File: config.mk
export PLATFORM = asap7
export DESIGN_NAME = bmp_master_rx
export DESIGN_NICKNAME = d
export VERILOG_FILES = /design/src/rtl/bmp_master_rx.sv
export SDC_FILE = /design/constraint.sdc
export NUM_CORES = 1
export LEC_CHECK = 0
export BUFFER_PORTS_ARGS = -buffer_cell BUFx2_ASAP7_75t_R
export CAP_MARGIN = 30
export CORE_ASPECT_RATIO = 0.75
export CORE_MARGIN = 1
export CORE_UTILIZATION = 50
export CORNER = TC
export CTS_BUF_LIST = BUFx16f_ASAP7_75t_R
export DETAILED_ROUTE_END_ITERATION = 10
export PLACE_DENSITY = 0.83
export SYNTH_ARGS = -nofsm -noshare
export SYNTH_HDL_FRONTEND = slang
export SYNTH_SLANG_ARGS = --single-unit
File: constraint.sdc
# times in ps, capacitances in fF
create_clock -name clk -period 682 [get_ports clk]
set_input_delay 102.3 -clock clk [delete_from_list [all_inputs] [get_ports clk]]
set_output_delay 102.3 -clock clk [all_outputs]
set_load 1 [all_outputs]
File: src/rtl/bmp_master_rx.sv
// bmp_master_rx: master-side receiver for a BMP byte stream.
// Word 0 of a file carries the signature and the low half of the file size.
// The header region (HDR_BYTES, 14 beats) is decoded but never stored. Every
// payload beat after it goes to a word-addressed image memory with byte enables.
//
// Handshake: a beat transfers on a rising clk edge where mstr_data_valid[0]
// and mstr_ready are both high. mstr_data_valid[1] is the source id and is
// only meaningful with [0]. mstr_ready is combinational. It is high out of
// reset unless the image memory is full or the FSM sits in DONE, so ERROR
// still drains beats and then drops them. The producer must hold the beat
// stable until it transfers.
//
// Only a 32-bit beat (4 bytes) is supported. Byte k is data_in[8k+7:8k].
module bmp_master_rx #(
  parameter int DATA_BUS_SIZE = 32,
  parameter int ADDR_W        = 16,
  parameter int HDR_BYTES     = 56
) (
  input  logic                     clk,
  input  logic                     rst_n,
  input  logic [1:0]               mstr_data_valid,
  input  logic [DATA_BUS_SIZE-1:0] data_in,
  input  logic                     mstr_cmplt,
  output logic                     mstr_ready,
  input  logic                     mem_full,
  input  logic                     clr,
  output logic                     mem_wr,
  output logic [ADDR_W-1:0]        mem_addr,
  output logic [DATA_BUS_SIZE-1:0] mem_wdata,
  output logic [3:0]               mem_be,
  output logic [31:0]              file_size,
  output logic [31:0]              data_offset,
  output logic                     src_id,
  output logic [31:0]              bytes_rcvd,
  output logic                     rx_done,
  output logic                     err_sig,
  output logic                     err_len,
  output logic                     err_src,
  output logic [2:0]               fsm_state
);

  typedef enum logic [2:0] {
    S_IDLE    = 3'd0,
    S_HEADER  = 3'd1,
    S_PAYLOAD = 3'd2,
    S_DONE    = 3'd3,
    S_ERROR   = 3'd4
  } state_t;

  // Index of the last header beat; words 0..HDR_LAST form the header region.
  localparam int          HDR_LAST    = HDR_BYTES / 4 - 1;
  // Largest payload the image memory can hold, in bytes.
  localparam logic [32:0] MAX_PAYLOAD = 33'd4 << ADDR_W;

  state_t state_q, state_d;

  logic [3:0]        hdr_cnt;
  logic [ADDR_W-1:0] wr_ptr;

  // Combinational decode shared by the next-state and datapath logic.
  logic        accept;
  logic        beat_src;
  logic        src_bad;
  logic        in_file;
  logic        word0;
  logic        set_sig;
  logic        hdr_take;
  logic        hdr_last;
  logic        len_bad;
  logic        pay_last;
  logic        pay_final;
  logic        pay_take;
  logic        set_src;
  logic        set_len;
  logic [3:0]  be_d;
  logic [31:0] remaining;
  logic [32:0] payload_len;

  assign fsm_state = state_q;

  // Arithmetic on the captured header fields.
  assign remaining   = file_size - bytes_rcvd;
  assign payload_len = {1'b0, file_size} - 33'(HDR_BYTES);
  assign len_bad     = (file_size < 32'(HDR_BYTES + 1)) || (payload_len > MAX_PAYLOAD);
  assign pay_last    = (remaining <= 32'd4);
  assign hdr_last    = (hdr_cnt == 4'(HDR_LAST));

  // Byte enables for a payload beat: only the bytes still owed by the file.
  always_comb begin
    be_d = 4'b1111;
    if (remaining < 32'd4) begin
      case (remaining[1:0])
        2'd1:    be_d = 4'b0001;
        2'd2:    be_d = 4'b0011;
        2'd3:    be_d = 4'b0111;
        default: be_d = 4'b0000;
      endcase
    end
  end

  // State register; asynchronous reset aborts any file in flight.
  always_ff @(posedge clk or negedge rst_n) begin
    if (!rst_n) begin
      state_q <= S_IDLE;
    end else begin
      state_q <= state_d;
    end
  end

  // Next-state logic.
  always_comb begin
    state_d = state_q;
    case (state_q)
      S_IDLE: begin
        if (word0) begin
          state_d = set_sig ? S_ERROR : S_HEADER;
        end
      end
      S_HEADER: begin
        if (set_src || set_len) begin
          state_d = S_ERROR;
        end else if (hdr_take && hdr_last) begin
          state_d = S_PAYLOAD;
        end
      end
      S_PAYLOAD: begin
        // The final beat beats a simultaneous mstr_cmplt.
        if (pay_final) begin
          state_d = S_DONE;
        end else if (set_src || set_len) begin
          state_d = S_ERROR;
        end
      end
      S_DONE: begin
        state_d = S_IDLE;
      end
      S_ERROR: begin
        if (clr) begin
          state_d = S_IDLE;
        end
      end
      default: begin
        state_d = S_IDLE;
      end
    endcase
  end

  // Output decode: handshake and per-cycle action strobes.
  always_comb begin
    mstr_ready = rst_n && !mem_full && (state_q != S_DONE);
    accept     = mstr_data_valid[0] && mstr_ready;
    beat_src   = mstr_data_valid[1];
    src_bad    = (beat_src != src_id);
    in_file    = (state_q == S_HEADER) || (state_q == S_PAYLOAD);
    word0      = (state_q == S_IDLE) && accept;
    set_sig    = word0 && (data_in[15:0] != 16'h4D42);
    hdr_take   = (state_q == S_HEADER) && accept && !src_bad && !mstr_cmplt;
    pay_final  = (state_q == S_PAYLOAD) && accept && !src_bad && pay_last;
    pay_take   = (state_q == S_PAYLOAD) && accept && !src_bad && (!mstr_cmplt || pay_last);
    set_src    = in_file && accept && src_bad;
    set_len    = (in_file && mstr_cmplt && !pay_final) ||
                 (hdr_take && hdr_last && len_bad);
  end

  // Datapath: header capture, registered memory write, counters and sticky flags.
  always_ff @(posedge clk or negedge rst_n) begin
    if (!rst_n) begin
      mem_wr      <= 1'b0;
      mem_addr    <= '0;
      mem_wdata   <= '0;
      mem_be      <= 4'b0000;
      file_size   <= 32'd0;
      data_offset <= 32'd0;
      src_id      <= 1'b0;
      bytes_rcvd  <= 32'd0;
      rx_done     <= 1'b0;
      err_sig     <= 1'b0;
      err_len     <= 1'b0;
      err_src     <= 1'b0;
      hdr_cnt     <= 4'd0;
      wr_ptr      <= '0;
    end else begin
      mem_wr  <= 1'b0;
      rx_done <= pay_final;

      if (clr) begin
        err_sig <= 1'b0;
        err_len <= 1'b0;
        err_src <= 1'b0;
        if (state_q == S_ERROR) begin
          bytes_rcvd <= 32'd0;
        end
      end

      // A new offence in the same cycle as clr still gets recorded.
      if (set_sig) err_sig <= 1'b1;
      if (set_len) err_len <= 1'b1;
      if (set_src) err_src <= 1'b1;

      if (word0) begin
        src_id      <= beat_src;
        bytes_rcvd  <= 32'd4;
        file_size   <= {16'h0000, data_in[31:16]};
        data_offset <= 32'd0;
        hdr_cnt     <= 4'd1;
        wr_ptr      <= '0;
        mem_addr    <= '0;
      end

      if (hdr_take) begin
        bytes_rcvd <= bytes_rcvd + 32'd4;
        hdr_cnt    <= hdr_cnt + 4'd1;
        case (hdr_cnt)
          4'd1:    file_size[31:16]   <= data_in[15:0];
          4'd2:    data_offset[15:0]  <= data_in[31:16];
          4'd3:    data_offset[31:16] <= data_in[15:0];
          default: ;
        endcase
      end

      if (pay_take) begin
        mem_wr     <= 1'b1;
        mem_addr   <= wr_ptr;
        mem_wdata  <= data_in;
        mem_be     <= be_d;
        wr_ptr     <= wr_ptr + ADDR_W'(1);
        bytes_rcvd <= bytes_rcvd + 32'd4;
      end
    end
  end

endmodule

==> results of run 1 <==
-- placed cells by master (no fill, tap or decap), types with 7 or more instances in the layout --
| master | n |
|---|---|
| OAI21x1 | 79 |
| XOR2x2 | 11 |
| DFFASRHQNx1 | 175 |
| NAND3x1 | 7 |
| BUFx3 | 10 |
| OA21x2 | 54 |
| BUFx2 | 193 |
| TIEHIx1 | 175 |
| AO22x1 | 12 |
| INVx2 | 7 |
| OR2x2 | 21 |
| OR4x1 | 16 |
| NOR2x1 | 15 |
| XNOR2x2 | 39 |
| AND4x1 | 33 |
| OR5x1 | 7 |
| NAND2x1 | 39 |
| NOR3x1 | 10 |
| AO21x1 | 129 |
| OA211x2 | 40 |
| BUFx16f | 17 |
| OA31x2 | 9 |
| INVx1 | 220 |
| AND2x2 | 97 |
| OR3x1 | 97 |
| AOI21x1 | 15 |
| AND3x1 | 56 |
-- worst max-delay path, cell delays in order, from the launching register on --
cell and delay, ps:
DFFASRHQNx1 97, INVx1 38, AO221x1 38, AO21x1 35, AO21x1 33, AND3x1 32
AO21x1 32, AO21x1 23, OR4x1 38, OR5x1 56, OA31x2 31, BUFx6f 34
AND2x2 66, OR3x1 36, AND2x2 20
-- layout make-up --
type / instances / area (um2) / area share [%]
Inverter: 222 / 9.75 / 4.91
Multi-Input combinational cell: 833 / 88.5 / 44.6
Tap cell: 116 / 3.38 / 1.70
Clock inverter: 15 / 1.98 / 0.999
Sequential cell: 175 / 66.3 / 33.4
Tie cell: 177 / 7.74 / 3.90
Timing Repair Buffer: 206 / 15.4 / 7.76
Clock buffer: 17 / 5.45 / 2.75
-- report_power, final --
group	switching (W)	total (W)	leakage, nW	internal, W
logic	0.000686	0.00138	111	0.000697
clock network	0.000141	0.000323	10.3	0.000181
registers	0.000126	0.000549	27.1	0.000422
-- logic make-up after synthesis --
logic type                 after synthesis  synth area share [%]
and+or+nand+nor                        404                  22.2
AOI/OAI and AO/OA                      373                  24.7
buffers and inverters                  289                  8.68
DFF                                    175                  39.1
xor gates and xnor gates                51                  4.83
adders and majority gates                5                 0.387
other                                    2                0.0516
-- stage by stage --
step                      hold slack [ps]  instances
after detailed placement             57.1       1729
after global routing                 44.4       1761
after global placement               57.0       1729
after CTS                            48.9       1761
after floorplan                      54.8       1474
final                                44.9       1761
-- routing by layer --
layer	global-route usage, %	part of all wire (%)
M2	30.5	36
M3	22.0	45
M4	5.47	17
M5	2.35	2.6
M6	0	0.070
M7	0	0
-- path summary, 6_finish.rpt --
path / depth (start not counted) / endpoint / slack (ps)
max: 14 / wr_ptr[1] / 24
min: 1 / bytes_rcvd[17] / 45
max reg2reg: 14 / wr_ptr[1] / 24
min reg2reg: 1 / err_src / 56
max in group asynchronous: 2 / bytes_rcvd[22] / 450
min in group clk: 1 / err_src / 56
-- registers in the layout (all words and copies together) (netlist names) --
signal / flops
mem_wdata: 32
file_size: 32
bytes_rcvd: 30
mem_addr: 16
err_src: 1
src_id: 1
data_offset: 32
err_sig: 1
hdr_cnt: 4
fsm_state: 3
err_len: 1
wr_ptr: 16
mem_be: 4
mem_wr: 1
rx_done: 1
==> out/results.ini, run 1 <==
[status]
status = finished, final reports clean

[clock_network]
post-cts-setup-buffers = 0
clk_latency_ps = 64
clock-sinks = 175
cts_buffers = 17
root_buffer = BUFx16f
clkSlewWorstSetupHoldPaths_ps = 13
clockBufferDepth = 2
cts_tree = done
ctsResizeCount = 0
htreeDepth = 4
cts_hold_buf = 0

[cells_and_area]
area_growth_pct = 17.0
final_nets = 1671
drive_gt1_share_pct = 32.3
finalInstanceArea_um2 = 199
postLayoutCoreUtil_pct = 59.7
n_antenna_cell = 0
fillers = 1741

[floorplan]
rows = 58
ios = 197
start_util_pct = 51.0
core_area_um2 = 332
die_x_um = 23.3
die_area_um2 = 418
die_h_um = 18.0

[placement]
dp_slack_ps = 54.9
gp_congestion = 0.604
dp_hpwl_um = 3170
post_dp_cell_area_um2 = 191
portBuffers = 194

[drt]
drt-m2-wl_um = 1520
antenna_left = 0
via_per_inst = 7.86
drt_iter0_drc = 418
wirelength_um = 4260
vias = 13800
dr.pass1.iters = 4
m3WireLength_um = 1910
wl_m4_um = 718
drc = 0
wl_per_cell_um = 2.42

[synth]
ys_types = 43
syn-instance-count = 1299
ys_seq_elements = 175
avgSynthCellArea_um2 = 0.131
synth_top_area_share_pct = 39.1
netlist_top_cells_count = 219 x INVx1, 175 x DFFASRHQNx1, 129 x AO21x1, 97 x AND2x2, 97 x OR3x1
async_reset_ff_share_pct = 100
synthTopCellsByArea = DFFASRHQNx1 39%, AO21x1 6.7%, INVx1 5.6%
synth-main-ff-cell = DFFASRHQNx1
yosys_warnings = 1
ys_seq_area_share_pct = 39.1
post-synth-top-count-cell = INVx1
yosys.area.top_type = DFFASRHQNx1
syn_area_um2 = 170

[timing]
worst_pin_slew_ps = 236
layout_setup_ws_ps = 24.4
setup_viol = 0
finalClockSkew_ps = 8.83
rsz0062_at_grt = no
max_freq_mhz = 1520
post-route-min-period_ps = 658
drv_slew = 0
min_period_over_period_pct = 96.4
max_slew_margin_pct = 26.1
fin_tns_setup_ps = 0
hold_violations = 0

[job]
drv_cap = 0

[hold_path]
hold_path_class = in2async

[grt]
grt_start_max_net_pins = 136
grt_pass1_wl_um = 6480
track_usage_pct = 12.2
grt_pass1_vias = 12200
overflow = 0

[pwr]
max-vdd-ir-drop_mv = 4.98
power_w = 0.00225
p_leak_nw = 148
powerDensity_nw_per_um2 = 11400

[critical_path]
critical_path_class = reg2reg
crit_path_end_kind = register
crit_path_start = bytes_rcvd[4]
start_kind = register
reg2reg_from = bytes_rcvd[4]
worstPathRequired_ps = 737
critPathMaxFanout = 56
worstPathArrival_ps = 712

No activity file was read; power rests on OpenSTA's default activity.
==> run 2: changes to the inputs <==
- SETUP_SLACK_MARGIN: not set -> 30.0
==> run 2 against run 1 <==
Clock power barely moved. Sequential power barely moved. Die area stayed put. Combinational power about the same. Global-route usage stayed put. First-iteration DRC count is 7.9% higher. Core utilization about the same. Register-to-register slack gained 22 ps. Non-clock buffer count unchanged. Setup slack improved by 22 ps. Clock skew decreased by 0.60 ps. Cell area barely moved. Critical path type unchanged. Largest cell class unchanged. Largest power group unchanged.
==> out/results.ini, run 2 (synthesis results as in run 1) <==
[cells_and_area]
final_nets = 1671
layout_common_cells = 220 x INVx1, 193 x BUFx2, 175 x DFFASRHQNx1, 175 x TIEHIx1, 129 x AO21x1
postLayoutCoreUtil_pct = 59.8
regArea_um2 = 66.3
area_growth_pct = 17.1
fillers = 1741
reg_top3 = data_offset: 32 flops, file_size: 32 flops, mem_wdata: 32 flops
drive_gt1_share_pct = 32.3
multiInputGateArea_um2 = 88.6
layout.cells.most_common = INVx1
n_antenna_cell = 0

[clock_network]
clockBufferDepth = 2
ctsResizeCount = 0
clk_latency_ps = 64
clock-sinks = 175
cts_buffers = 17
cts_hold_buf = 0
cts_tree = done
clkSlewWorstSetupHoldPaths_ps = 13
htreeDepth = 4
root_buffer = BUFx16f
post-cts-setup-buffers = 0

[floorplan]
start_util_pct = 51.0
rows = 58
die_area_um2 = 418
core_area_um2 = 332
die_h_um = 18.0
die_x_um = 23.3
ios = 197

[timing]
setup_viol = 0
max_slew_margin_pct = 29.8
worst_pin_slew_ps = 225
drv_slew = 0
max_freq_mhz = 1570
min_period_over_period_pct = 93.2
rsz0062_at_grt = no
finalClockSkew_ps = 8.23
post-route-min-period_ps = 636
layout_setup_ws_ps = 46.2
hold_violations = 0
holdWs_ps = 45.3
fin_tns_setup_ps = 0

[grt]
track_usage_pct = 12.2
grt_start_max_net_pins = 136
overflow = 0
grt_pass1_vias = 12200
grt_pass1_wl_um = 6480

[placement]
dp_slack_ps = 54.9
portBuffers = 194
dp_hpwl_um = 3170
gp_congestion = 0.604

[critical_path]
critical_path_class = reg2reg
critPathMaxFanout = 12
crit_path_end_kind = register
start_kind = register
worstPathRequired_ps = 722
rrSetupSlack_ps = 46
worstPathArrival_ps = 676

[drt]
via_per_inst = 7.86
drc = 0
dr.pass1.iters = 5
drt_iter0_drc = 451
antenna_left = 0
wirelength_um = 4250
vias = 13800
wl_per_cell_um = 2.42

[pwr]
power_w = 0.00225
max-vdd-ir-drop_mv = 4.98
p_leak_nw = 149
powerDensity_nw_per_um2 = 11300

[hold_path]
hold_path_class = in2async

[status]
status = finished, final reports clean

[job]
drv_cap = 0

[run 2: cell count changes in the layout (fill, tap and decap cells not counted)]
cell / previous run / this run
AND2x2: 97 / 96
AND2x4: 0 / 1
[run 2: area by class of cell]
cell class	instances	area share (%)
Tie cell	177	3.90
Sequential cell	175	33.4
Clock inverter	15	0.998
Clock buffer	17	2.75
Timing Repair Buffer	206	7.76
Inverter	222	4.91
Tap cell	116	1.70
Multi-Input combinational cell	833	44.6
[run 2: critical path, cell delays in order (launching register included)]
cell and delay, ps:
DFFASRHQNx1 96, OR4x1 67, OR4x1 47, OR3x1 37, OR3x1 43, OR4x1 55, OR4x1 53, OR2x2 32
OR3x1 38, OR2x2 34, OR4x1 51, OR4x1 44, NAND2x1 12
[run 2: routing by layer]
layer	track usage (%)	vias up	part of all wire, %	wire length, um
M1	-	4910	-	-
M2	30.5	7450	35	1510
M3	22.0	1335	45	1900
M4	5.47	144	17	728
M5	2.35	2	2.6	112
M6	0	0	0	0
M7	0	-	0	0
[run 2: where the power goes]
| part | internal [W] | switching, W | total [W] |
|---|---|---|---|
| Clock | 0.000181 | 0.000141 | 0.000323 |
| Sequential | 0.000422 | 0.000126 | 0.000548 |
| Combinational | 0.000697 | 0.000685 | 0.00138 |
| Total | 0.00130 | 0.000952 | 0.00225 |
[run 2: worst paths after layout]
| path | start | end | cells after the start |
|---|---|---|---|
| min in group clk | err_src | err_src | 1 |
| max in group asynchronous | rst_n | bytes_rcvd[22] | 2 |
| setup / recovery | bytes_rcvd[4] | bytes_rcvd[29] | 12 |
| setup reg to reg | bytes_rcvd[4] | bytes_rcvd[29] | 12 |
| hold / removal | rst_n | bytes_rcvd[17] | 1 |
| hold reg to reg | err_src | err_src | 1 |
[run 2: per-stage QoR]
step / instances / cell area [um2]
after global placement: 1729 / 191
after floorplan: 1474 / 177
after global routing: 1761 / 199
after CTS: 1761 / 199
final: 1761 / 199
after detailed placement: 1729 / 191
==> run 3: changes to the inputs <==
- PLACE_DENSITY: 0.83 -> 0.84
==> run 3 against run 2 <==
Routed wire length decreased by 0.85%. Global-route usage decreased by 0.15 points. Power decreased by 0.49%. Register-to-register slack got worse by 7 ps. Clock power decreased by 2%. Critical path type unchanged. Cell count unchanged. Largest power group unchanged. Critical endpoint is now wr_ptr[11].
==> out/results.ini, run 3 (synthesis results as in run 1) <==
[placement]
portBuffers = 194
dp_hpwl_um = 3140
dp_slack_ps = 60.7
gp_congestion = 0.630
dp.cells = 1729

[timing]
holdWs_ps = 42.6
worst_pin_slew_ps = 241
drv_slew = 0
max_slew_margin_pct = 24.8
finalClockSkew_ps = 12.3
rsz0062_at_grt = no
setup_viol = 0
hold_violations = 0
post-route-min-period_ps = 642
max_freq_mhz = 1560
fin_tns_setup_ps = 0
min_period_over_period_pct = 94.2
layout_setup_ws_ps = 39.6

[floorplan]
rows = 58
ios = 197
core_area_um2 = 332
die_h_um = 18.0
start_util_pct = 51.0
die_x_um = 23.3
die_area_um2 = 418

[critical_path]
crit_path_end_kind = register
worstPathArrival_ps = 697
critPathMaxFanout = 56
worstPathRequired_ps = 737
worst_r2r_path_depth = 14
critical_path_class = reg2reg
start_kind = register

[clock_network]
clkSlewWorstSetupHoldPaths_ps = 14
htreeDepth = 4
post-cts-setup-buffers = 0
cts_hold_buf = 0
clk_latency_ps = 68
clockBufferDepth = 2
clock-sinks = 175
ctsResizeCount = 0
cts_tree = done
cts_buffers = 17
root_buffer = BUFx16f

[grt]
track_usage_pct = 12.0
grt_pass1_vias = 12100
grt_start_max_net_pins = 99
grt_pass1_wl_um = 6420
overflow = 0

[drt]
drt-m2-wl_um = 1500
antenna_left = 0
dr.pass1.iters = 4
wl_m4_um = 707
wl_per_cell_um = 2.40
m3WireLength_um = 1880
drt_iter0_drc = 376
drc = 0
vias = 13800
wirelength_um = 4220
via_per_inst = 7.83

[cells_and_area]
layout.cells.most_common = INVx1
n_antenna_cell = 0
layout_common_cells = 221 x INVx1, 193 x BUFx2, 175 x DFFASRHQNx1, 175 x TIEHIx1, 129 x AO21x1
final_nets = 1671
drive_gt1_share_pct = 32.2
instances_no_fill = 1761
area_growth_pct = 16.7
reg_top3 = data_offset: 32 flops, file_size: 32 flops, mem_wdata: 32 flops

[pwr]
p_leak_nw = 148
power_w = 0.00224
max-vdd-ir-drop_mv = 4.70
powerDensity_nw_per_um2 = 11300

[hold_path]
hold_path_class = in2async

[status]
status = finished, final reports clean

[job]
drv_cap = 0

-- run 3: layout make-up --
type	count	area, um2
timing repair buffer	206	15.4
inverter	222	9.75
fill	1733	134
clock buffer	17	5.45
multi-input combinational	833	88.5
tie	177	7.74
tap	116	3.38
sequential	175	66.3
clock inverter	15	1.41
-- run 3: metrics by stage --
step,area [um2],util (%)
after floorplan,177,-
after global placement,191,57.5
after detailed placement,191,57.5
after CTS,198,59.6
after global routing,198,59.6
final,198,59.6
-- run 3: power by group --
group	internal [W]	total, W	switching (W)	leakage [nW]
Clock	0.000179	0.000315	0.000136	10.0
Sequential	0.000422	0.000551	0.000129	27.1
Combinational	0.000696	0.00138	0.000680	111
Total	0.00130	0.00224	0.000944	148
-- run 3: per-layer routing --
layer / vias up / GRT usage [%] / part of all wire [%]
M1: 4909 / - / -
M2: 7438 / 30.2 / 36
M3: 1272 / 21.7 / 45
M4: 160 / 4.97 / 17
M5: 4 / 2.72 / 3.0
M6: 0 / 0 / 0.024
M7: - / 0 / 0
-- run 3: path summary, 6_finish.rpt --
kind	start	end	slack (ps)
worst max-delay path	bytes_rcvd[6]	wr_ptr[11]	40
worst min-delay path	rst_n	bytes_rcvd[17]	43
worst max register to register	bytes_rcvd[6]	wr_ptr[11]	40
worst min register to register	err_src	err_src	56
max in group asynchronous	rst_n	bytes_rcvd[11]	507
min in group clk	err_src	err_src	56
-- run 3: worst max-delay path, stage by stage (launching register included) --
cell	delay, ps
DFFASRHQNx1	89
XNOR2x2	50
AND4x1	32
OA31x2	36
OA31x2	29
AO211x2	31
AND3x1	34
NOR3x1	23
OR4x1	41
OR5x1	54
OA31x2	31
BUFx6f	41
AND2x2	60
AO21x1	30
OA21x2	24
